## config.mk

```make
export PLATFORM = ihp-sg13g2
export DESIGN_NAME = alu_rmw_sequencer
export DESIGN_NICKNAME = d
export VERILOG_FILES = /design/src/rtl/alu_rmw_sequencer.sv
export SDC_FILE = /design/constraint.sdc
export NUM_CORES = 1
export LEC_CHECK = 0
export BUFFER_PORTS_ARGS = -buffer_cell sg13g2_buf_2
export CORE_ASPECT_RATIO = 0.9
export CORE_UTILIZATION = 45
export DETAILED_ROUTE_END_ITERATION = 10
export PLACE_DENSITY = 0.75
export SLEW_MARGIN = 40
export SYNTH_ARGS = -nofsm -noshare
export SYNTH_HDL_FRONTEND = slang
export SYNTH_SLANG_ARGS = --single-unit
```

## constraint.sdc

```tcl
create_clock -name clk -period 1.4 [get_ports clk]
set_clock_uncertainty 0.2 [all_clocks]
set_input_delay 0.14 -clock clk [delete_from_list [all_inputs] [get_ports clk]]
set_output_delay 0.14 -clock clk [all_outputs]
set_load 0.005 [all_outputs]
```

## src/rtl/alu_rmw_sequencer.sv

```systemverilog
// Sequencer for 6502 read-modify-write memory instructions: read, dummy write,
// one ALU cycle, result write, then a done pulse that carries the N/Z/C update.
//
// state  | meaning
// IDLE   | waiting for start; an illegal op pulses err
// READ   | bus read of the operand at the latched address
// DWRITE | dummy write of the unmodified operand
// EXEC   | single ALU cycle; result and flags registered
// WRITE  | bus write of the result
// DONE   | done/flag_we pulse, then back to IDLE
module alu_rmw_sequencer #(
    parameter int         ADDR_WIDTH  = 16,
    parameter logic [3:0] ALU_OP_PASS = 4'hF
) (
    input  logic                  clk,
    input  logic                  rst_n,
    input  logic                  start,
    input  logic [2:0]            rmw_op,
    input  logic [ADDR_WIDTH-1:0] addr,
    input  logic                  carry_in,
    output logic                  busy,
    output logic                  done,
    output logic                  err,
    output logic                  mem_req,
    output logic                  mem_we,
    output logic [ADDR_WIDTH-1:0] mem_addr,
    output logic [7:0]            mem_wdata,
    input  logic [7:0]            mem_rdata,
    input  logic                  mem_ready,
    output logic [7:0]            alu_a,
    output logic [7:0]            alu_b,
    output logic [3:0]            alu_op,
    output logic                  alu_carry_in,
    input  logic [8:0]            alu_f,
    input  logic                  alu_carry,
    input  logic                  alu_negative,
    input  logic                  alu_zero,
    output logic                  flag_we,
    output logic                  flag_n,
    output logic                  flag_z,
    output logic                  flag_c
);

    localparam logic [2:0] S_IDLE   = 3'd0;
    localparam logic [2:0] S_READ   = 3'd1;
    localparam logic [2:0] S_DWRITE = 3'd2;
    localparam logic [2:0] S_EXEC   = 3'd3;
    localparam logic [2:0] S_WRITE  = 3'd4;
    localparam logic [2:0] S_DONE   = 3'd5;

    localparam logic [2:0] OP_INC = 3'd0;
    localparam logic [2:0] OP_DEC = 3'd1;
    localparam logic [2:0] OP_ASL = 3'd2;
    localparam logic [2:0] OP_LSR = 3'd3;
    localparam logic [2:0] OP_ROL = 3'd4;
    localparam logic [2:0] OP_ROR = 3'd5;

    logic [2:0]            state_q, state_d;
    logic [ADDR_WIDTH-1:0] addr_q, addr_d;
    logic [2:0]            op_q, op_d;
    logic                  carry_q, carry_d;
    logic [7:0]            operand_q, operand_d;
    logic [7:0]            result_q, result_d;
    logic [7:0]            alu_ab_q, alu_ab_d;
    logic                  fn_q, fn_d;
    logic                  fz_q, fz_d;
    logic                  fc_q, fc_d;
    logic                  err_q, err_d;
    logic [3:0]            exec_op;
    logic                  alu_f_unused;

    // Carry out of the ALU arrives on alu_carry; the ninth result bit is redundant.
    assign alu_f_unused = alu_f[8];

    always_comb begin
        exec_op = ALU_OP_PASS;
        case (op_q)
            OP_INC:  exec_op = 4'd5;
            OP_DEC:  exec_op = 4'd6;
            OP_ASL:  exec_op = 4'd9;
            OP_LSR:  exec_op = 4'd10;
            OP_ROL:  exec_op = 4'd8;
            OP_ROR:  exec_op = 4'd7;
            default: exec_op = ALU_OP_PASS;
        endcase
    end

    always_comb begin
        state_d   = state_q;
        addr_d    = addr_q;
        op_d      = op_q;
        carry_d   = carry_q;
        operand_d = operand_q;
        result_d  = result_q;
        alu_ab_d  = alu_ab_q;
        fn_d      = fn_q;
        fz_d      = fz_q;
        fc_d      = fc_q;
        err_d     = 1'b0;
        case (state_q)
            S_IDLE: begin
                if (start) begin
                    if (rmw_op <= OP_ROR) begin
                        addr_d  = addr;
                        op_d    = rmw_op;
                        carry_d = carry_in;
                        state_d = S_READ;
                    end else begin
                        err_d = 1'b1;
                    end
                end
            end
            S_READ: begin
                if (mem_ready) begin
                    operand_d = mem_rdata;
                    state_d   = S_DWRITE;
                end
            end
            S_DWRITE: begin
                if (mem_ready) begin
                    alu_ab_d = operand_q;
                    state_d  = S_EXEC;
                end
            end
            S_EXEC: begin
                result_d = alu_f[7:0];
                fn_d     = alu_negative;
                fz_d     = alu_zero;
                // INC/DEC do not touch C on a 6502.
                fc_d     = (op_q == OP_INC || op_q == OP_DEC) ? carry_q : alu_carry;
                state_d  = S_WRITE;
            end
            S_WRITE: begin
                if (mem_ready) begin
                    state_d = S_DONE;
                end
            end
            S_DONE:  state_d = S_IDLE;
            default: state_d = S_IDLE;
        endcase
    end

    always_ff @(posedge clk or negedge rst_n) begin
        if (!rst_n) begin
            state_q   <= S_IDLE;
            addr_q    <= '0;
            op_q      <= '0;
            carry_q   <= 1'b0;
            operand_q <= '0;
            result_q  <= '0;
            alu_ab_q  <= '0;
            fn_q      <= 1'b0;
            fz_q      <= 1'b0;
            fc_q      <= 1'b0;
            err_q     <= 1'b0;
        end else begin
            state_q   <= state_d;
            addr_q    <= addr_d;
            op_q      <= op_d;
            carry_q   <= carry_d;
            operand_q <= operand_d;
            result_q  <= result_d;
            alu_ab_q  <= alu_ab_d;
            fn_q      <= fn_d;
            fz_q      <= fz_d;
            fc_q      <= fc_d;
            err_q     <= err_d;
        end
    end

    assign busy         = (state_q != S_IDLE);
    assign done         = (state_q == S_DONE);
    assign flag_we      = (state_q == S_DONE);
    assign err          = err_q;
    assign mem_req      = (state_q == S_READ) || (state_q == S_DWRITE) || (state_q == S_WRITE);
    assign mem_we       = (state_q == S_DWRITE) || (state_q == S_WRITE);
    assign mem_addr     = addr_q;
    assign mem_wdata    = (state_q == S_WRITE) ? result_q : operand_q;
    assign alu_a        = alu_ab_q;
    assign alu_b        = alu_ab_q;
    assign alu_op       = (state_q == S_EXEC) ? exec_op : ALU_OP_PASS;
    assign alu_carry_in = (state_q == S_EXEC) && carry_q;
    assign flag_n       = fn_q;
    assign flag_z       = fz_q;
    assign flag_c       = fc_q;

endmodule

```

==> results.ini, run 1 <==
[sta]
rsz0062_at_grt = no
period_share = 0.953
final.min_clock_period_ns = 1.33
hold_viol_final = 0
finalSetupTns_ns = 0
clock.fmax_ghz = 0.749
setup_viol = 0
drv_slew = 0
tightest_slew_ns = 0.262
timing.final.ws_setup_ns = 0.0653
slew_headroom = 0.896
drv_fanout = 0

[cells_and_area]
syn2layout_area_growth_pct = 42.7
nets = 371
antennaDiodeCount = 0
drive_gt1_frac = 0.355

[synthesis]
yosysMostFrequentCell = mux2_1
synthTopCellsByArea = dfrbpq_1 (61%), mux2_1 (24%), buf_1 (1.8%)
ys_ff_latch = 51
synth_top_flop_cell = dfrbpq_1
synth_cell_types = 23
synth_cells = 173
yosysTopAreaCellShare = 0.607
synth_area_sq_mm = 0.00412
yosysTopAreaCell = dfrbpq_1
yosys_warnings = 1
ys_top_cells_by_count = mux2_1 (54), dfrbpq_1 (51), buf_1 (10)
seq_area_frac_synth = 0.607
syn_nets = 217
synth.avg_cell_area_sq_um = 23.8

[placed_design]
hpwlAfterDp_um = 6590
post-place-ws_ns = 0.113
gp_congestion = 0.493
portBuffers = 96

[setup_path]
critPathSlowestCell = dlygate4sd3_1
cp_max_fo = 5
worstPathArrival_ns = 1.25
crit_type = flip-flop to flip-flop
r2r_setup_slack_ns = 0.07
path_cells = nor3_2 > and2_1 > and3_1 > dlygate4sd3_1
cp-start-kind = flip-flop
worst_path_largest_cell_delay_ns = 0.36
endpoint_kind = flip-flop
worstPathRequired_ns = 1.31

[clock_network]
clockBufferDepth = 2
cts_num_sinks = 51
clock_latency_ns = 0.23
cts_root_buffer = buf_4
clk_pin_slew_worst_paths_ns = 0.05
cts_buffers = 9
h-tree-depth = 3
cts_tree = done

[route]
ant_nets = 0
wire_per_inst_um = 27.3
metal3_wirelength_um = 3230
drc = 0
drt_first_iter_violations = 97
vias = 1759
wl_metal2_um = 5640
via_per_inst = 5.33
top_layer = Metal4
drt_pass1_iterations = 4
wl_um = 9010
wl_metal4_um = 136

[floorplanning]
coreArea_sq_mm = 0.00872
initial_utilization = 0.472
fp.dieH_um = 126
die_width_um = 136
n_tap_cell = 0
pin_count = 98
rows = 23
die_area_sq_mm = 0.0171

[power]
powerDensity_mw_per_mm2 = 941
p_leak_uw = 0.229
ir_drop_mv = 6.37

[status]
status = complete, no violations

[grt]
grt_pass1_vias = 1891
grt_max_degree = 9
grt_overflow = 0
track_usage = 0.0728
antenna_found_initial = 0
grt_pass1_wl_um = 13500

[flow_run]
maxCapViolations = 0

[worst_hold_path]
hp-class = flip-flop to flip-flop

## worst max-delay path, delay by kind of cell (launching register included)
kind	cells	cell delay (ns)
flops	1	0.21
buf+inv	1	0.36
simple gates	3	0.45
## flip-flops by register name (all words and copies together), names as in the netlist
register / count
flag_z: 1
err: 1
operand_q: 8
flag_c: 1
state_q: 3
result_q: 8
alu_a: 8
flag_n: 1
carry_q: 1
op_q: 3
mem_addr: 16
## final timing paths
check	from	to	cells after the start
hold reg to reg	flag_c$_DFFE_PN0P_	flag_c$_DFFE_PN0P_	1
max in group asynchronous	rst_n	flag_n$_DFFE_PN0P_	4
setup / recovery	state_q[1]$_DFFE_PN0P_	err$_DFF_PN0_	4
min in group asynchronous	rst_n	op_q[1]$_DFFE_PN0P_	2
setup reg to reg	state_q[1]$_DFFE_PN0P_	err$_DFF_PN0_	4
hold / removal	flag_c$_DFFE_PN0P_	flag_c$_DFFE_PN0P_	1
## cell type report
class / count / area (sq um)
clock buffers: 9 / 131
clock inverters: 5 / 27.2
fillers: 402 / 2840
inverters: 5 / 27.2
multi-input cells: 99 / 1410
flip-flops and latches: 51 / 2500
repair buffers: 161 / 1780
## stage by stage
stage	cell area [sq um]	std cells	power, uW	hold slack, ns	util
finish	5880	330	5530	0.119	0.674
global route	5880	330	5820	0.134	0.674
CTS	5860	329	5540	0.123	0.672
detailed placement	4980	271	4900	0.109	0.571
global placement	4980	271	4840	0.109	0.571
floorplan	4120	173	4160	0.0305	-
## power by group
group	switching, uW	internal, uW
logic	631	1110
clock network	314	248
registers	292	2940
## cell families (layout without fill, tap and decap cells)
kind of cell	Yosys count	in the layout	share of synthesized area
compound gates	10	10	0.0251
xor+xnor	2	2	0.00705
buf+inv	23	180	0.0515
flops	51	51	0.607
mux	54	54	0.238
simple gates	33	33	0.0718
## cell usage in the layout, fill, tap and decap left out, types with 4 or more instances in the layout
cell,instances
buf_2,101
mux2_1,54
nand2b_1,5
nand3_1,4
buf_1,13
buf_4,11
dfrbpq_1,51
nor2b_1,5
dlygate4sd3_1,44
inv_1,10
nor2_1,7
o21ai_1,4
## per-layer routing
layer,GRT usage,vias to the layer above
Metal1,-,940
Metal2,0.208,799
Metal3,0.0954,20
Metal4,0,0
Metal5,0,-
## what timing repair did
item,CTS,global route
pin swaps,0,1
setup buffers,0,2
hold buffers,44,0
endpoints found under the setup margin,3,12
hold endpoints to repair,44,0
resized for setup,1,2
Power figures use the tool's default switching activity.
==> run 2, diff against run 1 <==
clock period = 1.3 ns   (was 1.4 ns; I/O delays follow)
==> results.ini, run 2 (synthesis results as in run 1) <==
[setup_path]
critical_path_buf_inv_count = 2  ; +1
cp_max_fo = 6  ; +1
crit_type = flip-flop to primary output
endpoint_kind = primary output
worstPathArrival_ns = 0.94  ; -0.31 ns
worstPathRequired_ns = 0.97  ; -0.34 ns
worst_path_largest_cell_delay_ns = 0.21  ; -0.15 ns
critPathSlowestCell = dfrbpq_2
cpLargestDelayFamily = flip-flops
cp-start-kind = flip-flop
path_cells = nor2_1 > nand2_2 > buf_4 > mux2_1 > buf_2

[grt]
grt_pass1_vias = 1817  ; -3.9%
grt_pass1_wl_um = 13000  ; -3.8%
grt_max_degree = 9  ; unchanged
antenna_found_initial = 0  ; unchanged
grt_overflow = 0  ; unchanged
track_usage = 0.0707  ; -0.00214

[flow_run]
maxCapViolations = 0  ; unchanged

[sta]
period_share = 0.973
setup_viol = 0  ; unchanged
tightest_slew_ns = 0.333  ; +0.0716 ns
drv_fanout = 0  ; unchanged
final.min_clock_period_ns = 1.27
clock.fmax_ghz = 0.790
finalSetupTns_ns = 0  ; unchanged
drv_slew = 0  ; unchanged
rsz0062_at_grt = yes
slew_headroom = 0.867  ; -0.0286
hold_viol_final = 0  ; unchanged

[placed_design]
dpl_cell_area_sq_mm = 0.00500  ; +0.29%
hpwlAfterDp_um = 7030  ; +6.6%
gp_congestion = 0.502  ; +1.8%
portBuffers = 96  ; unchanged
placed_cells = 275  ; +1.5%

[clock_network]
cts_buffers = 9  ; unchanged
clk_pin_slew_worst_paths_ns = 0.05  ; about the same
clock_latency_ns = 0.23  ; about the same
cts_tree = done
clockBufferDepth = 2  ; unchanged
cts_num_sinks = 51  ; unchanged
h-tree-depth = 3  ; unchanged
cts_root_buffer = buf_4

[power]
p_leak_uw = 0.227  ; -1.0%
power_uw = 6010  ; +8.7%
powerDensity_mw_per_mm2 = 1010  ; +7.6%
ir_drop_mv = 8.21  ; +29%

[route]
vias = 1727  ; -1.8%
drt_first_iter_violations = 105  ; +8.2%
ant_nets = 0  ; unchanged
wire_per_inst_um = 26.8  ; -1.7%
via_per_inst = 5.11  ; -4.1%
drc = 0  ; unchanged
drt_pass1_iterations = 6  ; +2
wl_um = 9070  ; +0.68%

[floorplanning]
n_tap_cell = 0  ; unchanged
die_area_sq_mm = 0.0171  ; unchanged
rows = 23  ; unchanged
pin_count = 98  ; unchanged
coreArea_sq_mm = 0.00872  ; unchanged
fp.dieH_um = 126  ; unchanged
die_width_um = 136  ; unchanged
initial_utilization = 0.472  ; unchanged

[cells_and_area]
layout_commonest_cell = buf_2
largest_reg_flops = 16  ; unchanged
syn2layout_area_growth_pct = 44.2
drive_gt1_frac = 0.364  ; +0.00936
most-common-layout-cells = buf_2 (102), mux2_1 (54), dfrbpq_1 (48), dlygate4sd3_1 (41), buf_1 (21)
nets = 379  ; +2.2%
antennaDiodeCount = 0  ; unchanged
final_cell_count_no_fill = 338  ; +2.4%
design_area_sq_mm = 0.00594  ; +1.0%

[status]
status = complete, no violations

[worst_hold_path]
hp-class = input pin to asynchronous set/reset pin

-- run 2: cell count changes in the layout (fill, tap and decap cells not counted), sizes merged --
cell / previous run / this run
buf: 126 / 137
dlygate4sd3: 44 / 41
-- run 2: worst reg2reg max path, delay by kind of cell, from the launching register on --
family	cells	stage delay [ns]
muxes	1	0.22
buffers and inverters	1	0.12
and+or+nand+nor	2	0.36
DFF	1	0.21
-- run 2: power by group --
part	total, uW	switching (uW)	internal (uW)
combinational	1920	692	1220
sequential	3500	327	3170
clock	596	330	267
-- run 2: timing repair --
action,CTS,global route
hold endpoints to repair,42,0
pin swaps,0,3
hold buffers,41,0
setup buffers,0,8
setup endpoints to repair,15,30
gates resized for setup,7,5
-- run 2: layout make-up --
type / count / area, sq um
inverter: 5 / 27.2
timing repair buffer: 169 / 1840
multi-input combinational: 99 / 1410
clock inverter: 5 / 27.2
clock buffer: 9 / 131
sequential: 51 / 2500
fill: 397 / 2780
-- run 2: metrics by stage --
step	hold WS, ns	setup slack [ns]	util
4_1_cts	0.0229	0.00187	0.670
3_3_place_gp	0.105	0.0686	0.573
5_1_grt	0.0243	-0.0327	0.681
3_5_place_dp	0.104	0.0389	0.573
2_1_floorplan	0.0205	0.141	-
6_report	0.0270	0.0350	0.681
-- run 2: final timing paths --
kind                                    startpoint                        to  slack (ns)  cells past startpoint
setup / recovery            state_q[1]$_DFFE_PN0P_              mem_wdata[4]        0.03                      5
hold / removal                               rst_n   mem_addr[6]$_DFFE_PN0P_        0.03                      2
setup reg to reg            state_q[1]$_DFFE_PN0P_  operand_q[0]$_DFFE_PN0P_        0.07                      4
hold reg to reg            mem_addr[8]$_DFFE_PN0P_   mem_addr[8]$_DFFE_PN0P_        0.12                      1
max in group asynchronous                    rst_n        flag_n$_DFFE_PN0P_        0.61                      3
min in group clk                         mem_ready    state_q[0]$_DFFE_PN0P_        0.04                      4
-- run 2: routing by layer --
| layer | GRT usage | wire [um] |
|---|---|---|
| Metal2 | 0.206 | 5880 |
| Metal3 | 0.0897 | 3110 |
| Metal5 | 0 | 0 |
| Metal4 | 0 | 79 |
==> run 3, diff against run 2 <==
CORE_UTILIZATION = 49   (was 45)
PLACE_DENSITY = 0.81   (was 0.75)
==> results.ini, run 3 (synthesis results as in run 1) <==
[sta]
final.min_clock_period_ns = 1.25  ; -0.0126 ns
drv_fanout = 0  ; unchanged
finalSetupTns_ns = 0  ; unchanged
slew_headroom = 0.913  ; +0.0462
timing.final.ws_setup_ns = 0.0476  ; +0.0126 ns
timing.hold.ws_ns = 0.121  ; +0.0935 ns
hold_viol_final = 0  ; unchanged
tightest_slew_ns = 0.218  ; -0.116 ns
rsz0062_at_grt = yes
period_share = 0.963  ; -0.00971
clock.fmax_ghz = 0.798  ; +1.0%
setup_viol = 0  ; unchanged
drv_slew = 0  ; unchanged

[grt]
grt_max_degree = 9  ; unchanged
antenna_found_initial = 0  ; unchanged
grt_pass1_wl_um = 12700  ; -2.3%
grt_pass1_vias = 1785  ; -1.8%
grt_overflow = 0  ; unchanged
track_usage = 0.0744  ; +0.00372

[setup_path]
r2r-end = result_q[3]$_DFFE_PN0P_
cp-start-kind = flip-flop
worst_path_largest_cell_delay_ns = 0.22  ; about the same
r2r_cells = 5  ; +1
critPathSlowestCell = dfrbpq_2
path_cells = nor2_2 > nand2_2 > buf_8 > mux2_1 > buf_2
critical_path_buf_inv_count = 2  ; unchanged
worstPathRequired_ns = 0.97  ; about the same
r2r-start = state_q[0]$_DFFE_PN0P_
crit_cells = 5  ; unchanged
endpoint_kind = primary output
cp_max_fo = 8  ; +2
cpLargestDelayFamily = flip-flops
crit_type = flip-flop to primary output
worstPathArrival_ns = 0.92  ; -0.02 ns
r2r_setup_slack_ns = 0.09  ; +0.02 ns

[status]
status = complete, no violations

[clock_network]
cts_num_sinks = 51  ; unchanged
cts_buffers = 9  ; unchanged
cts_root_buffer = buf_4
h-tree-depth = 3  ; unchanged
clock_latency_ns = 0.23  ; about the same
clk_pin_slew_worst_paths_ns = 0.05  ; about the same
clockBufferDepth = 2  ; unchanged
cts_tree = done

[route]
drc = 0  ; unchanged
vias = 1743  ; +0.93%
wire_per_inst_um = 26.5  ; -1.2%
ant_nets = 0  ; unchanged
via_per_inst = 5.27  ; +3.1%
wl_um = 8770  ; -3.2%
drt_first_iter_violations = 80  ; -24%
drt_pass1_iterations = 4  ; -2
wl_metal2_um = 5300  ; -9.8%
metal3_wirelength_um = 3300  ; +6.1%
wl_metal4_um = 171  ; +120%

[placed_design]
gp_congestion = 0.521  ; +3.7%
post-place-ws_ns = 0.0671  ; +0.0283 ns
portBuffers = 96  ; unchanged
hpwlAfterDp_um = 6350  ; -9.7%

[power]
powerDensity_mw_per_mm2 = 1010  ; about the same
ir_drop_mv = 13.7  ; +67%
p_leak_uw = 0.186  ; -18%

[floorplanning]
n_tap_cell = 0  ; unchanged
die_width_um = 132  ; -3.1%
coreArea_sq_mm = 0.00798  ; -8.5%
rows = 22  ; -4.3%
die_area_sq_mm = 0.0161  ; -6.0%
initial_utilization = 0.516  ; +0.0437
pin_count = 98  ; unchanged
fp.dieH_um = 122  ; -3.0%

[cells_and_area]
final_core_util = 0.738  ; +0.0571
nets = 372  ; -1.8%
most-common-layout-cells = buf_2 (103), mux2_1 (54), dfrbpq_1 (48), dlygate4sd3_1 (42), buf_1 (14)
largest_reg_flops = 16  ; unchanged
syn2layout_area_growth_pct = 43.1
layout_commonest_cell = buf_2
drive_gt1_frac = 0.381  ; +0.0168
antennaDiodeCount = 0  ; unchanged

[worst_hold_path]
hold_start = result_q[0]$_DFFE_PN0P_
hold_path_end = result_q[0]$_DFFE_PN0P_
whs_path_depth = 1
hp-class = flip-flop to flip-flop

[flow_run]
maxCapViolations = 0  ; unchanged

==> run 3: cell types whose count changed in the layout (fill, tap and decap cells not counted), sizes merged <==
cell | previous run | this run
buf | 137 | 129
dlygate4sd3 | 41 | 42
==> run 3: area by class of cell <==
type                    count  area (sq um)
inverters                   5          27.2
multi-input cells          99          1430
flip-flops and latches     51          2500
clock inverters             5          27.2
fillers                   316          2090
clock buffers               9           131
repair buffers            162          1770
==> run 3: how the worst max path moves through the flow <==
stage	startpoint	endpoint	slack, ns
finish	state_q[0]$_DFFE_PN0P_	mem_wdata[3]	0.05
global route	state_q[0]$_DFFE_PN0P_	mem_wdata[7]	-0.03
CTS	state_q[1]$_DFFE_PN0P_	mem_wdata[7]	0.001
detailed placement	state_q[1]$_DFFE_PN0P_	mem_addr[1]$_DFFE_PN0P_	0.07
global placement	state_q[1]$_DFFE_PN0P_	mem_addr[3]$_DFFE_PN0P_	0.06
floorplan	state_q[0]$_DFFE_PN0P_	flag_c$_DFFE_PN0P_	0.14
==> run 3: repair_timing <==
action	in CTS	in global routing
setup endpoints to repair	15	28
endpoints found under the hold margin	44	0
gates resized for setup	4	10
pin swaps	0	2
setup buffers	0	3
hold buffers	42	0
==> run 3: worst register-to-register path, delay by kind of cell (launching register included) <==
family                 cells  stage delay (ns)
buffers and inverters      2             0.23
DFF                        1             0.23
muxes                      1             0.19
and+or+nand+nor            2             0.25
==> run 3: power breakdown <==
group          switching, uW  internal [uW]
Sequential               334           3170
Combinational            660           1200
Clock                    333            267
==> run 3: metrics by stage <==
step | area [sq um] | power [uW] | cells
floorplan | 4120 | 4480 | 173
global placement | 4990 | 5200 | 273
detailed placement | 4990 | 5260 | 273
CTS | 5840 | 5940 | 328
global route | 5890 | 6280 | 331
finish | 5890 | 5970 | 331
==> run 3: metal layers <==
| metal | track usage | part of all wire | vias up |
|---|---|---|---|
| Metal4 | 0 | 0.019 | 0 |
| Metal1 | - | - | 939 |
| Metal2 | 0.223 | 0.60 | 773 |
| Metal5 | 0 | 0 | - |
| Metal3 | 0.0954 | 0.38 | 31 |
